===== src/rtl/lsu_pkg.sv =====
// Shared types for the load/store unit: memOp encodings, FSM states,
// access sizes and lane constants.
package lsu_pkg;

  typedef enum logic [2:0] {
    LW  = 3'd0,
    LB  = 3'd1,
    LBU = 3'd2,
    LH  = 3'd3,
    LHU = 3'd4,
    SW  = 3'd5,
    SB  = 3'd6,
    SH  = 3'd7
  } mem_op_e;

  typedef enum logic {
    IDLE  = 1'b0,
    MERGE = 1'b1
  } lsu_state_e;

  typedef enum logic [1:0] {
    SZ_BYTE = 2'd0,
    SZ_HALF = 2'd1,
    SZ_WORD = 2'd2
  } acc_size_e;

  localparam logic [1:0] LANE_0 = 2'd0;
  localparam logic [1:0] LANE_2 = 2'd2;

  function automatic acc_size_e op_size(input mem_op_e op);
    case (op)
      LW, SW:       op_size = SZ_WORD;
      LH, LHU, SH:  op_size = SZ_HALF;
      LB, LBU, SB:  op_size = SZ_BYTE;
      default:      op_size = SZ_WORD;
    endcase
  endfunction

endpackage


===== src/rtl/lsu_lane_ext.sv =====
// Combinational lane logic: extracts and extends a load lane, and builds the
// read-modify-write word by inserting store data into the selected lane.
module lsu_lane_ext
  import lsu_pkg::*;
(
  input  logic [31:0] word_i,
  input  logic [1:0]  lane_i,
  input  acc_size_e   size_i,
  input  logic        sign_ext_i,
  input  logic [31:0] ins_data_i,
  output logic [31:0] load_o,
  output logic [31:0] merge_o
);

  logic [7:0]  byte_s;
  logic [15:0] half_s;

  // Little-endian lane extract with extension, and lane insert for merges
  always_comb begin
    byte_s  = word_i[{lane_i, 3'b000} +: 8];
    half_s  = word_i[{lane_i[1], 4'b0000} +: 16];
    load_o  = word_i;
    merge_o = word_i;
    case (size_i)
      SZ_BYTE: begin
        load_o = sign_ext_i ? {{24{byte_s[7]}}, byte_s} : {24'd0, byte_s};
        merge_o[{lane_i, 3'b000} +: 8] = ins_data_i[7:0];
      end
      SZ_HALF: begin
        load_o = sign_ext_i ? {{16{half_s[15]}}, half_s} : {16'd0, half_s};
        merge_o[{lane_i[1], 4'b0000} +: 16] = ins_data_i[15:0];
      end
      SZ_WORD: begin
        load_o  = word_i;
        merge_o = ins_data_i;
      end
      default: begin
        load_o  = word_i;
        merge_o = word_i;
      end
    endcase
  end

endmodule


===== src/rtl/load_store_unit.sv =====
// Load/store unit between the ALU and a word-only dataMemory; sub-word stores
// are a one-stall read-modify-write. Build option: LSU_MISALIGN_TRAP_EN.
module load_store_unit
  import lsu_pkg::*;
#(
  parameter int ADDR_WIDTH = 32,
  parameter int DATA_WIDTH = 32,
  parameter int DM_DEPTH   = 64
) (
  input  logic                  Clk,
  input  logic                  reset,
  input  logic                  memRead,
  input  logic                  memWrite,
  input  logic [2:0]            memOp,
  input  logic [ADDR_WIDTH-1:0] address,
  input  logic [DATA_WIDTH-1:0] writeData,
  output logic [DATA_WIDTH-1:0] readData,
  output logic                  stall,
  output logic                  misaligned,
  output logic [31:0]           dm_address,
  output logic [DATA_WIDTH-1:0] dm_writeData,
  output logic                  dm_memWrite,
  output logic                  dm_memRead,
  input  logic [DATA_WIDTH-1:0] dm_readData
);

  localparam int IDX_W = $clog2(DM_DEPTH);

  lsu_state_e            state_q, state_d;
  logic [DATA_WIDTH-1:0] merge_q, merge_d;
  logic [1:0]            lane_q, lane_d;

  mem_op_e   op_s;
  acc_size_e size_s;
  logic      sign_ext_s;
  logic      fault_s;
  logic      trap_s;
  logic [1:0] raw_lane_s;
  logic [1:0] eff_lane_s;
  logic [1:0] ext_lane_s;
  logic [31:0] load_s;
  logic [31:0] merged_s;
  logic        unused_s;

  assign op_s       = mem_op_e'(memOp);
  assign size_s     = op_size(op_s);
  assign sign_ext_s = !((op_s == LBU) || (op_s == LHU));
  assign raw_lane_s = address[1:0];
  assign fault_s    = ((size_s == SZ_WORD) && (raw_lane_s != 2'b00)) ||
                      ((size_s == SZ_HALF) && raw_lane_s[0]);

  assign dm_address = {{(32-IDX_W){1'b0}}, address[IDX_W+1:2]};

`ifdef LSU_MISALIGN_TRAP_EN
  assign trap_s     = fault_s;
  assign eff_lane_s = raw_lane_s;
  assign unused_s   = ^{address[ADDR_WIDTH-1:IDX_W+2]};
`else
  assign trap_s   = 1'b0;
  assign unused_s = ^{address[ADDR_WIDTH-1:IDX_W+2], fault_s};

  // Force the low address bits to the natural alignment of the access
  always_comb begin
    case (size_s)
      SZ_WORD: eff_lane_s = LANE_0;
      SZ_HALF: eff_lane_s = raw_lane_s[1] ? LANE_2 : LANE_0;
      SZ_BYTE: eff_lane_s = raw_lane_s;
      default: eff_lane_s = raw_lane_s;
    endcase
  end
`endif

  // The lane unit is shared: MERGE replays the captured lane
  assign ext_lane_s = (state_q == MERGE) ? lane_q : eff_lane_s;

  lsu_lane_ext u_lane_ext (
    .word_i     (dm_readData),
    .lane_i     (ext_lane_s),
    .size_i     (size_s),
    .sign_ext_i (sign_ext_s),
    .ins_data_i (writeData),
    .load_o     (load_s),
    .merge_o    (merged_s)
  );

  // Next-state and output decode
  always_comb begin
    state_d      = state_q;
    merge_d      = merge_q;
    lane_d       = lane_q;
    readData     = '0;
    stall        = 1'b0;
    misaligned   = 1'b0;
    dm_memWrite  = 1'b0;
    dm_memRead   = 1'b0;
    dm_writeData = writeData;
    if (reset) begin
      state_d = IDLE;
    end else begin
      case (state_q)
        IDLE: begin
          if (memWrite) begin
            misaligned = trap_s;
            if (trap_s) begin
              state_d = IDLE;
            end else if (size_s == SZ_WORD) begin
              dm_memWrite = 1'b1;
            end else begin
              stall       = 1'b1;
              dm_memRead  = 1'b1;
              merge_d     = merged_s;
              lane_d      = eff_lane_s;
              state_d     = MERGE;
            end
          end else if (memRead) begin
            misaligned = trap_s;
            dm_memRead = 1'b1;
            readData   = trap_s ? '0 : load_s;
          end else begin
            state_d = IDLE;
          end
        end
        MERGE: begin
          dm_writeData = merge_q;
          dm_memWrite  = 1'b1;
          state_d      = IDLE;
        end
        default: begin
          state_d = IDLE;
        end
      endcase
    end
  end

  // State, merge word and lane registers
  always_ff @(posedge Clk or posedge reset) begin
    if (reset) begin
      state_q <= IDLE;
      merge_q <= '0;
      lane_q  <= 2'd0;
    end else begin
      state_q <= state_d;
      merge_q <= merge_d;
      lane_q  <= lane_d;
    end
  end

endmodule


===== config.mk =====
export PLATFORM = ihp-sg13g2
export DESIGN_NAME = load_store_unit
export DESIGN_NICKNAME = d
export VERILOG_FILES = /design/src/rtl/lsu_pkg.sv /design/src/rtl/lsu_lane_ext.sv /design/src/rtl/load_store_unit.sv
export SDC_FILE = /design/constraint.sdc
export NUM_CORES = 1
export LEC_CHECK = 0
export CAP_MARGIN = 20
export CORE_MARGIN = 20
export CORE_UTILIZATION = 40
export DETAILED_ROUTE_END_ITERATION = 6
export DONT_BUFFER_PORTS = 1
export GPL_TIMING_DRIVEN = 1
export PLACE_DENSITY = 0.64
export SLEW_MARGIN = 15
export SYNTH_ARGS = -nofsm -noshare
export SYNTH_HDL_FRONTEND = slang
export SYNTH_HIERARCHICAL = 1
export SYNTH_SLANG_ARGS = --single-unit

===== constraint.sdc =====
create_clock -name Clk -period 1.6 [get_ports Clk]
set_clock_uncertainty 0.2 [all_clocks]
set_input_delay 0.16 -clock Clk [delete_from_list [all_inputs] [get_ports Clk]]
set_output_delay 0.16 -clock Clk [all_outputs]
set_load 0.1 [all_outputs]

# ---- Word-level counts from Yosys, hierarchy flattened
# Memories as Yosys holds them, arrays and structs flattened.
# Cells that the tools add are included.
dict set report totals {
  elab_cells 51
  out_inout_bits 100
  mem_bits_ro 16
  input_bits 103
  register_bits 35
  mem_count 1
}
# name depth word_bits read_ports rd_ports_with_merged_regs wr line_no
set memory_table {}
lappend memory_table {{(name not given)} 8 2 1 0 0 lsu_pkg.sv:31} ;# case (op)
dict set report op_classes {
  n_bitwise 3
  n_shift 6
  n_eq_ne 4
  reduce_logical 3
  n_addsub 2
  mux 29
}
# cell n
set ops {}
lappend ops {{32-bit two-way mux} 8}
lappend ops {{32-bit one-hot mux with 2 select lines} 2}
lappend ops {{32-bit bitwise mux} 2}
lappend ops {{16-bit by 7-bit variable shift with 32-bit output, first input constant} 1}
lappend ops {{8-bit by 7-bit variable shift with 32-bit output, first input constant} 1}
lappend ops {{16-bit by 7-bit variable part select with 32-bit output} 1}
lappend ops {{32-bit by 6-bit variable part select with 16-bit output} 1}
lappend ops {{32-bit by 6-bit variable part select with 8-bit output} 1}
lappend ops {{8-bit by 7-bit variable part select with 32-bit output} 1}
lappend ops {{5-bit negation with 7-bit output} 2}
lappend ops {{1-bit two-way mux} 12}
lappend ops {{2-bit two-way mux} 2}
lappend ops {{1-bit one-hot mux with 2 select lines} 2}
lappend ops {{2-bit one-hot mux with 2 select lines} 1}
lappend ops {{4-bit AND reduction} 1}
lappend ops {{3-bit by 2-bit equality test with 1-bit output, second input constant} 1}
lappend ops {{3-bit equality test, second input constant} 1}
lappend ops {{1-bit inverter} 3}
lappend ops {{2-bit by 1-bit equality test with 1-bit output, second input constant} 1}
lappend ops {{2-bit equality test, second input constant} 1}
lappend ops {{2-bit zero test} 1}
lappend ops {{1-bit logical OR} 1}

# ---- Logic depth before layout (Yosys ltp)
# Gate-level depths: netlist (run 1).
# An unclocked memory read counts as a cell.
dict set report depth {
  word_depth 11
  mapped_depth 11
}

# ---- Cells and area by module
# Netlist (run 1), hierarchy kept.
# mod area_per_inst_um2 instances cells_per_inst
set by_module_without_submodules {}
lappend by_module_without_submodules {load_store_unit 3957.2 1 210}
lappend by_module_without_submodules {lsu_lane_ext 2937.5 1 271}

# ---- Worst setup path after synthesis (run 1)
# Ideal clock, no wire load.
dict set report synth_path {
  path_type {input port to output port}
  startpoint {input port memOp[0]}
  endpoint {output port readData[21]}
  setup_slack_ps -414
  required_ps 1240
  path_stages 11
  arrival_ps 1654
  n_path_buf 2
  cell_sequence {xor2_1 nor2_2 nor4_1 a21o_1 buf_8 mux2_1 and4_1 nor3_2 buf_8 o21ai_1 and2_1}
}
dict set report synth_via {
  elab_chain_len 11
  word_cells_on_any_way 18
  classes_between {eq/ne: 4; shift: 2; mux: 9; reduce/logical: 2; memory: 1}
}
# item line_no
set synth_rtl {}
lappend synth_rtl {{from (decl)} load_store_unit.sv:14} ;# input logic [2:0] memOp,
lappend synth_rtl {{memory 8 x 2 bit *} --}
lappend synth_rtl {{via size_s[1]} load_store_unit.sv:34} ;# acc_size_e size_s;
lappend synth_rtl {{2-bit by 1-bit equality test with 1-bit output / 2-bit equality test (equally long branches)} load_store_unit.sv:64} ;# case (size_s)
lappend synth_rtl {{2-bit one-hot mux with 2 select lines *} load_store_unit.sv:64}
lappend synth_rtl {{2-bit two-way mux *} load_store_unit.sv:74} ;# assign ext_lane_s = (state_q == MERGE) ? lane_q : eff_lane_s;
lappend synth_rtl {{via ext_lane_s[0]} load_store_unit.sv:40} ;# logic [1:0] ext_lane_s;
lappend synth_rtl {{32-bit by 6-bit variable part select with 8-bit output *} lsu_lane_ext.sv:20} ;# byte_s = word_i[{lane_i, 3'b000} +: 8];
lappend synth_rtl {{32-bit two-way mux *} lsu_lane_ext.sv:26} ;# load_o = sign_ext_i ? {{24{byte_s[7]}}, byte_s} : {24'd0, byte_s};
lappend synth_rtl {{32-bit one-hot mux with 2 select lines *} lsu_lane_ext.sv:24} ;# case (size_i)
lappend synth_rtl {{via load_s[21]} load_store_unit.sv:41} ;# logic [31:0] load_s;
lappend synth_rtl {{32-bit two-way mux *} load_store_unit.sv:115} ;# end else if (memRead) begin
lappend synth_rtl {{32-bit two-way mux *} load_store_unit.sv:102} ;# if (memWrite) begin
lappend synth_rtl {{32-bit two-way mux *} load_store_unit.sv:100} ;# case (state_q)
lappend synth_rtl {{32-bit two-way mux *} load_store_unit.sv:97} ;# if (reset) begin
lappend synth_rtl {{to (decl)} load_store_unit.sv:17} ;# output logic [DATA_WIDTH-1:0] readData,
# The timed path passes the listed nets; every way through them passes the cells marked *.

# ---- Final worst setup path (run 1)
dict set report layout_path {
  startpoint {register state_q}
  endpoint {output port readData[17]}
}
dict set report layout_via {
  elab_chain_len 8
  word_cells_on_any_way 10
  classes_between {shift: 2; mux: 8}
}
# item line_no
set layout_rtl {}
lappend layout_rtl {{from (decl)} load_store_unit.sv:29} ;# lsu_state_e state_q, state_d;
lappend layout_rtl {{from (signal assigned)} load_store_unit.sv:142} ;# state_q <= state_d;
lappend layout_rtl {{2-bit two-way mux} load_store_unit.sv:74}
lappend layout_rtl {{via ext_lane_s[0]} load_store_unit.sv:40}
lappend layout_rtl {{32-bit by 6-bit variable part select with 8-bit output} lsu_lane_ext.sv:20}
lappend layout_rtl {{32-bit two-way mux} lsu_lane_ext.sv:26}
lappend layout_rtl {{32-bit one-hot mux with 2 select lines} lsu_lane_ext.sv:24}
lappend layout_rtl {{via load_s[17]} load_store_unit.sv:41}
lappend layout_rtl {{32-bit two-way mux} load_store_unit.sv:115}
lappend layout_rtl {{32-bit two-way mux} load_store_unit.sv:102}
lappend layout_rtl {{32-bit two-way mux} load_store_unit.sv:100}
lappend layout_rtl {{32-bit two-way mux} load_store_unit.sv:97}
# The timed path passes the listed nets, and every way through them passes these cells.

==> results of run 1 <==
==> kinds of logic (layout without fill, tap and decap cells) <==
family | count (synthesis) | after routing | synth area share, %
compound gates | 137 | 137 | 22.0
simple gates | 114 | 114 | 14.7
other cells | 1 | 27 | 0.105
flops | 35 | 35 | 24.9
buf+inv | 95 | 236 | 12.3
xor+xnor | 1 | 1 | 0.211
mux | 98 | 98 | 25.8
==> final cells by class <==
cell class | instances | area (sq um) | area share [%]
repair buffers | 198 | 4690 | 40.9
multi-input cells | 350 | 4560 | 39.8
flip-flops and latches | 35 | 1720 | 15.0
tie cells | 27 | 196 | 1.71
inverters | 24 | 136 | 1.19
clock buffers | 9 | 131 | 1.14
clock inverters | 5 | 27.2 | 0.237
==> worst max-delay path by stage <==
stage,from,endpoint,slack (ps),depth (start not counted)
6_report,state_q$_DFF_PP0_,readData[17],-380,10
5_1_grt,state_q$_DFF_PP0_,readData[18],-470,10
4_1_cts,state_q$_DFF_PP0_,readData[18],-340,10
3_5_place_dp,memOp[1],merge_q[29]$_DFFE_PP0P_,-300,11
3_3_place_gp,memOp[2],merge_q[3]$_DFFE_PP0P_,-250,11
2_1_floorplan,memOp[2],readData[21],-300,11
==> repair_timing <==
action	4_1_cts	5_1_grt
endpoints found under the setup margin	92	93
hold buffers	30	1
hold endpoints to repair	23	1
resized for setup	52	33
setup buffers	14	11
pin swaps	16	26
==> flip-flops by register name, indices dropped and copies added (netlist names) <==
name and count:
lane_q 2, state_q 1, merge_q 32
==> power groups by stage <==
stage	Sequential, uW	Clock [uW]	Combinational (uW)
after global placement	1630	0	1770
after CTS	1620	448	1930
after floorplan	1590	0	1240
after global routing	1640	482	2120
after detailed placement	1630	0	1800
final	1630	449	2040
==> layer usage <==
layer / track usage (%) / up-vias / share of wire [%]
Metal5: 0 / - / 0.35
Metal2: 26.8 / 2166 / 46
Metal4: 2.09 / 23 / 12
Metal3: 16.3 / 397 / 42
Metal1: - / 2044 / -
==> tightest hold or removal path, stage by stage <==
cell,delay [ps]
a22oi_1,60
o21ai_1,70
mux2_1,110
==> metrics by stage <==
step | area (sq um) | TNS, ps | worst slack (ps)
after global routing | 11500 | -16880 | -466
after global placement | 10200 | -12480 | -254
after detailed placement | 10200 | -15400 | -299
after CTS | 11200 | -10770 | -337
after floorplan | 7210 | -7220 | -300
final | 11500 | -12470 | -378
==> layout by cell type, fill, tap and decap left out <==
cell type       n
a21o_1         21
a21oi_1         5
a221oi_1       21
a22oi_1        48
and2_1          2
and2_2         34
and4_1          3
buf_1          45
buf_16         64
buf_2          24
buf_4          16
buf_8          27
dfrbpq_1       34
dfrbpq_2        1
dlygate4sd3_1  31
inv_1          28
inv_4           1
mux2_1         68
mux2_2         30
nand2_1        11
nand2_2        18
nand2b_1        3
nand2b_2        1
nand3_1         3
nand3b_1        1
nand4_1         3
nor2_1          8
nor2_2          7
nor2b_1         8
nor2b_2         5
nor3_1          1
nor3_2          2
nor4_2          2
o21ai_1        42
or2_1           2
tielo          27
xor2_1          1
==> run summary, run 1 <==
Worst Path Required -> 1240 ps
Most instantiated library cell after synthesis -> mux2_1
Bufs and invs on worst path -> 3
Cell Pwr Density -> 359 nW/um^2
Reg-to-reg setup timing slack -> -140 ps
DR WL Metal3 -> 10,300 um
PortBufs -> 0
Post-synthesis cell count -> 481
Drt total wl -> 24,700 um
DR DRC count -> 0
Diode count -> 0
Placed cells -> 580
Reg2reg start -> state_q$_DFF_PP0_
Clock network power share -> 10.9%
Routed len/inst -> 38.1 um
Fin crit share -> 124%
Row count -> 34
CTS H-Tree Depth -> 3
Critical path type -> register to primary output
Yosys reg bits -> 35
Largest net degree at the start of global routing -> 9
Hold path endpoint -> merge_q[28]$_DFFE_PP0P_
Failing checks -> hold timing, setup timing
Status -> finished, violations left
Starting Density -> 41.0%
Internal Pwr Total -> 2740 uW
FF-to-FF End -> merge_q[6]$_DFFE_PP0P_
Die footprint -> 29,300 sq um
Share of power burned in registers -> 39.5%
Nets -> 748
Initial DRC count -> 669
Hold path cells -> 3
Worst reg-to-reg path cell count -> 10
Hold Crit Start -> writeData[12]
Sw Share -> 33.5%
Post-synthesis cell type count -> 29
Util after Layout -> 68.1%
1st-pass router iterations -> 5
Post-route minimum period -> 1980 ps
First-pass GRT wire length -> 34,800 um
Max VDD drop -> 4.18 mV
CTS Buf Count -> 9
Clock root cell -> buf_4
Yosys top cell by area -> mux2_1
Vias in the first global route -> 4,453
Syn Area/Cell -> 14.3 sq um
P_sw -> 1380 uW
Worst path max stage delay -> 210 ps
Clock latency at the later pin of the worst-skew pair -> 240 ps
Final Hold Slack -> -5.28 ps
Yosys Warn Count -> 4
CP most frequent cell -> buf_16
Share of the synthesized area in the top cell type -> 25.8%
Slew HR -> 89.5%
Detailed-placement wirelength estimate -> 18,300 um
Worst setup EP type -> primary output
DR vias/cell -> 7.15
Tightest Pin Transition -> 263 ps
Final setup margin -> -378 ps
Core area -> 16,800 sq um
Maximum root-to-sink buffer count -> 2
Lkg Pwr -> 0.502 uW
Tapcell count -> 0
Worst EP arrival -> 1620 ps
Wl on Metal2 -> 11,400 um
Initial antenna violation count -> 0
Finished Layout Cells -> 648
Max FO, Critical Path -> 8
Max-Cap Viols -> 0
Congestion Overflow GR -> 0
TritonCTS clock tree -> built
Layout fillers -> 719
Synth cell count leaders -> mux2_1, a22oi_1, buf_1
Chip height -> 171 um
Endpoints failing setup -> 52
GPL Wtd Cong -> 0.560
Clock transition at path regs -> 40 ps
Synthesized cell area -> 6900 sq um
Final Hold Fails -> 1
Min-Delay Path Class -> input port to register
Main synth FF type -> dfrbpq_1
Critical path's top delay family -> simple AND/OR/NAND/NOR gates
Tot GR Track Use -> 10.9%
Share of cells above drive strength 1 -> 35.8%
Max-fanout violation count -> 0
Unrepaired setup endpoints after global routing -> yes
Routed wl Metal4 -> 2850 um
Largest cells by area after synthesis -> mux2_1, dfrbpq_1, a22oi_1
Critical path's slowest cell -> dfrbpq_2
Sequential area share after synthesis -> 24.9%
Vias -> 4,630
Comb power frac -> 49.6%
Final count of pins violating max slew -> 0
Highest clock rate -> 0.506 GHz
Area grow syn2layout -> 66.2%
I/O Pins -> 203
Crit-path cells -> nor4_2, a21o_1, mux2_1, and4_1, nor3_2, buf_8, buf_16, o21ai_1, and2_2, buf_16
Pwr Total -> 4120 uW
Startpoint types -> register
Clock tree sinks -> 35
ANT nets after route -> 0
Die W -> 171 um
Power figures use the tool's default switching activity.
==> run 2, diff against run 1 <==
--- a/config.mk
+++ b/config.mk
@@ -11,7 +11,7 @@
 export DETAILED_ROUTE_END_ITERATION = 6
 export DONT_BUFFER_PORTS = 1
 export GPL_TIMING_DRIVEN = 1
-export PLACE_DENSITY = 0.64
+export PLACE_DENSITY = 0.62
 export SLEW_MARGIN = 15
 export SYNTH_ARGS = -nofsm -noshare
 export SYNTH_HDL_FRONTEND = slang
==> constraint.sdc (replaced) <==
create_clock -name Clk -period 2.5 [get_ports Clk]
set_clock_uncertainty 0.2 [all_clocks]
set_input_delay 0.25 -clock Clk [delete_from_list [all_inputs] [get_ports Clk]]
set_output_delay 0.25 -clock Clk [all_outputs]
set_load 0.1 [all_outputs]
==> run 2 against run 1 <==
The run now ends clean. Global-route usage fell by 1.7 points. Register-to-register slack improved by 500 ps. Clock power fell by 37%. Core utilization fell by 19 points. First-iteration DRC count fell by 58%. Count of clock-buffer cells in the layout did not move.
==> run summary, run 2 (synthesis gave the netlist of run 1 again) <==
Status -> complete, no violations
Initial DRC count -> 280
Largest net degree at the start of global routing -> 9
Area of the multi-input gates -> 4330 sq um
Reg2reg start -> state_q$_DFF_PP0_
Reg-to-reg setup timing slack -> 360 ps
Lkg Pwr -> 0.592 uW
Final count of pins violating max slew -> 0
Tot GR Track Use -> 9.25%
Vias -> 3,959
Detailed-placement wirelength estimate -> 17,100 um
Clock latency at the later pin of the worst-skew pair -> 240 ps
Final setup TNS -> 0 ps
Clock transition at path regs -> 40 ps
Most frequent cells in the layout -> mux2_1, buf_1, a22oi_1, o21ai_1, buf_8
DR vias/cell -> 6.85
Critical path's slowest cell -> dfrbpq_1
1st-pass router iterations -> 4
TritonCTS clock tree -> built
Min-Delay Path Class -> input port to register
Slew HR -> 78.1%
Routed len/inst -> 35.6 um
First-pass GRT wire length -> 29,200 um
Unrepaired setup endpoints after global routing -> no
Clock root cell -> buf_4
Vias in the first global route -> 3,827
Biggest register -> merge_q
Worst Path Required -> 2050 ps
DP Worst Slack -> 188 ps
Critical path's top delay family -> buffers and inverters
Max-Cap Viols -> 0
Critical path type -> register to primary output
Die footprint -> 29,300 sq um
Worst path max stage delay -> 260 ps
Endpoints failing setup -> 0
Bufs and invs on worst path -> 3
Total stage count of the critical path -> 9
Area grow syn2layout -> 19.8%
Clock tree sinks -> 35
Highest clock rate -> 0.430 GHz
Congestion Overflow GR -> 0
Max VDD drop -> 8.27 mV
Cell Pwr Density -> 273 nW/um^2
GPL Wtd Cong -> 0.570
Drt total wl -> 20,500 um
Tightest Pin Transition -> 550 ps
Nets -> 678
Startpoint types -> register
Core area -> 16,800 sq um
Hold path cells -> 2
Max FO, Critical Path -> 8
ANT nets after route -> 0
Worst reg-to-reg path cell count -> 9
Chip height -> 171 um
Post-route minimum period -> 2320 ps
Layout fillers -> 1,016
Maximum root-to-sink buffer count -> 2
Starting Density -> 41.0%
Cts repair resizes -> 0
CTS H-Tree Depth -> 3
FF+latch area -> 1710 sq um
Max FFs per register -> 32
DR DRC count -> 0
CP Capture Point -> readData[8]
Critical Path Start -> state_q$_DFF_PP0_
I/O Pins -> 203
Biggest regs -> merge_q x32, lane_q x2, state_q x1
Final setup margin -> 177 ps
Initial antenna violation count -> 0
FF-to-FF End -> merge_q[5]$_DFFE_PP0P_
Die W -> 171 um
CTS Buf Count -> 9
Fin crit share -> 92.9%
Row count -> 34
Max-fanout violation count -> 0
Final Hold Fails -> 0
Commonest non-fill, non-tap cell in the layout -> mux2_1
Diode count -> 0
Crit-path cells -> o21ai_1, buf_2, nor2b_1, buf_1, a21o_1, a22oi_1, nand2_1, and2_1, buf_8
Tapcell count -> 0
Worst EP arrival -> 1870 ps
Share of cells above drive strength 1 -> 14.2%
Worst setup EP type -> primary output
PortBufs -> 0
==> run 2: metrics by stage <==
stage | utilization (%) | instance area (sq um) | cells | power [uW] | hold WS, ps
after floorplan | - | 7090 | 507 | 1800 | 98.6
after global placement | 47.5 | 7990 | 556 | 1940 | 108
after detailed placement | 47.5 | 7990 | 556 | 1950 | 109
after CTS | 48.8 | 8220 | 574 | 2250 | 37.1
after global routing | 49.1 | 8260 | 578 | 2350 | 29.3
final | 49.1 | 8260 | 578 | 2260 | 37.4
==> run 2: worst min-delay path by stage <==
stage	slack, ps	startpoint	end
2_1_floorplan	100	merge_q[10]$_DFFE_PP0P_	merge_q[10]$_DFFE_PP0P_
3_3_place_gp	110	merge_q[6]$_DFFE_PP0P_	merge_q[6]$_DFFE_PP0P_
3_5_place_dp	110	merge_q[10]$_DFFE_PP0P_	merge_q[10]$_DFFE_PP0P_
4_1_cts	40	dm_readData[4]	merge_q[4]$_DFFE_PP0P_
5_1_grt	30	dm_readData[4]	merge_q[4]$_DFFE_PP0P_
6_report	40	dm_readData[4]	merge_q[4]$_DFFE_PP0P_
==> run 2: layout make-up <==
class | instances | share of cell area, %
sequential | 35 | 20.8
tie | 27 | 2.37
clock buffer | 9 | 1.58
multi-input combinational | 350 | 52.4
clock inverter | 5 | 0.329
timing repair buffer | 128 | 21.0
inverter | 24 | 1.58
==> run 2: per-layer routing <==
layer	wire length, um	up-vias	part of all wire, %	track usage (%)
Metal3	9590	214	47	15.0
Metal5	23	-	0.11	0
Metal1	-	1909	-	-
Metal4	1280	8	6.2	0.724
Metal2	9660	1828	47	22.2
==> run 2: where the power goes <==
| part | total (uW) | internal (uW) | switching (uW) |
|---|---|---|---|
| clock network | 285 | 138 | 147 |
| registers | 1040 | 977 | 61.0 |
| logic | 936 | 357 | 579 |
| total | 2260 | 1470 | 787 |
==> run 2: timing repair <==
item / 4_1_cts / 5_1_grt
endpoints found under the hold margin: 2 / 0
hold buffers: 4 / 0
setup buffers: 0 / 4
endpoints found under the setup margin: 0 / 12
==> run 3, diff against run 2 <==
--- a/config.mk
+++ b/config.mk
@@ -6,12 +6,14 @@
 export NUM_CORES = 1
 export LEC_CHECK = 0
 export CAP_MARGIN = 20
+export CELL_PAD_IN_SITES_DETAIL_PLACEMENT = 1
+export CELL_PAD_IN_SITES_GLOBAL_PLACEMENT = 1
 export CORE_MARGIN = 20
 export CORE_UTILIZATION = 40
 export DETAILED_ROUTE_END_ITERATION = 6
 export DONT_BUFFER_PORTS = 1
 export GPL_TIMING_DRIVEN = 1
-export PLACE_DENSITY = 0.62
+export PLACE_DENSITY = 0.78
 export SLEW_MARGIN = 15
 export SYNTH_ARGS = -nofsm -noshare
 export SYNTH_HDL_FRONTEND = slang
==> run 3 against run 2 <==
Sequential power about the same. Setup slack got worse by 90 ps. Largest cell class unchanged. Total power decreased by 0.77%. First-iteration DRC count increased by 45%. Critical path depth unchanged. Global-route usage increased by 0.93 points. Hold slack got worse by 5.4 ps. Count of clock-buffer cells in the layout unchanged. Sequential share of layout area increased by 0.92 points. Wire length increased by 11%.
==> run summary, run 3 (synthesis gave the netlist of run 1 again) <==
Commonest non-fill, non-tap cell in the layout -> mux2_1
Pwr Total -> 2240 uW
Highest clock rate -> 0.414 GHz
Startpoint types -> register
DR vias/cell -> 7.11
Clock root cell -> buf_4
Post-route minimum period -> 2410 ps
Final Hold Fails -> 0
Biggest register -> merge_q
Cts repair resizes -> 0
Max FO, Critical Path -> 8
Max-fanout violation count -> 0
PortBufs -> 0
Initial antenna violation count -> 0
TritonCTS clock tree -> built
Die footprint -> 29,300 sq um
Tightest Pin Transition -> 656 ps
Starting Density -> 41.0%
Status -> complete, no violations
Die W -> 171 um
Share of cells above drive strength 1 -> 12.1%
Fin crit share -> 96.5%
Most frequent cells in the layout -> mux2_1, buf_1, a22oi_1, o21ai_1, and2_1
Chip height -> 171 um
Clock transition at path regs -> 40 ps
Worst Path Required -> 2050 ps
Diode count -> 0
Dpl cell area -> 7670 sq um
Largest net degree at the start of global routing -> 9
Drt total wl -> 22,700 um
ANT nets after route -> 0
Layout fillers -> 1,190
Tot GR Track Use -> 10.2%
Max VDD drop -> 3.27 mV
Biggest regs -> merge_q x32, lane_q x2, state_q x1
Row count -> 34
GPL Wtd Cong -> 0.561
Core area -> 16,800 sq um
DR DRC count -> 0
Area grow syn2layout -> 14.7%
First-pass GRT wire length -> 32,200 um
FF+latch area -> 1710 sq um
Min-Delay Path Class -> input port to register
Vias -> 4,009
CTS H-Tree Depth -> 3
Clock tree sinks -> 35
Area of the multi-input gates -> 4330 sq um
Clock latency at the later pin of the worst-skew pair -> 230 ps
Slew HR -> 73.8%
Tapcell count -> 0
Worst EP arrival -> 1960 ps
Initial DRC count -> 407
Critical path type -> register to primary output
Cell Pwr Density -> 283 nW/um^2
Congestion Overflow GR -> 0
CTS Buf Count -> 9
Cell area after layout -> 7910 sq um
Nets -> 664
Max-Cap Viols -> 0
Vias in the first global route -> 3,994
Endpoints failing setup -> 0
I/O Pins -> 203
Final setup TNS -> 0 ps
Routed len/inst -> 40.3 um
Lkg Pwr -> 0.559 uW
Final count of pins violating max slew -> 0
Max FFs per register -> 32
Maximum root-to-sink buffer count -> 2
Detailed-placement wirelength estimate -> 18,700 um
1st-pass router iterations -> 4
Worst setup EP type -> primary output
-- run 3: timing repair --
item,CTS,global route
hold endpoints to repair,2,0
endpoints found under the setup margin,0,3
hold buffers,4,0
setup buffers,0,3
-- run 3: final timing paths --
path | slack [ps] | from | end | depth (start not counted)
max in group asynchronous | 1290 | reset | merge_q[15]$_DFFE_PP0P_ | 4
setup / recovery | 90 | state_q$_DFF_PP0_ | readData[25] | 9
hold reg to reg | 120 | lane_q[1]$_DFFE_PP0P_ | lane_q[1]$_DFFE_PP0P_ | 1
setup reg to reg | 330 | state_q$_DFF_PP0_ | merge_q[3]$_DFFE_PP0P_ | 8
min in group asynchronous | 210 | reset | merge_q[5]$_DFFE_PP0P_ | 2
hold / removal | 30 | dm_readData[4] | merge_q[4]$_DFFE_PP0P_ | 2
-- run 3: worst max-delay path: stages, from the launching register on --
cell and delay, ps:
dfrbpq_1 270, nor4_1 180, a21o_1 190, mux2_1 220, and4_1 120, nor3_2 210, buf_1 210, o21ai_1 100
and2_1 110, buf_8 110
-- run 3: cell type report --
class	count	share of cell area, %
Multi-Input combinational cell	350	54.7
Timing Repair Buffer	114	17.5
Clock buffer	9	1.65
Clock inverter	5	0.344
Tie cell	27	2.48
Sequential cell	35	21.7
Inverter	24	1.65
-- run 3: where the power goes --
group / total, uW / switching, uW / internal, uW
Sequential: 1040 / 61.5 / 976
Clock: 295 / 156 / 138
Combinational: 909 / 590 / 319
Total: 2240 / 808 / 1430
-- run 3: through the flow --
step / utilization [%] / std cells / worst slack, ps / hold WS, ps
4_1_cts: 46.8 / 561 / 138 / 23.3
6_report: 47.0 / 564 / 86.9 / 32.0
3_5_place_dp: 45.5 / 543 / 224 / 109
5_1_grt: 47.0 / 564 / -34.9 / 15.7
2_1_floorplan: - / 507 / 306 / 98.6
3_3_place_gp: 45.5 / 543 / 295 / 108
-- run 3: per-layer routing --
layer	GRT usage, %	routed length [um]	vias to the layer above
Metal4	0.598	1360	0
Metal2	26.1	11700	1912
Metal3	15.4	9670	222
Metal1	-	-	1875
Metal5	0	0	-
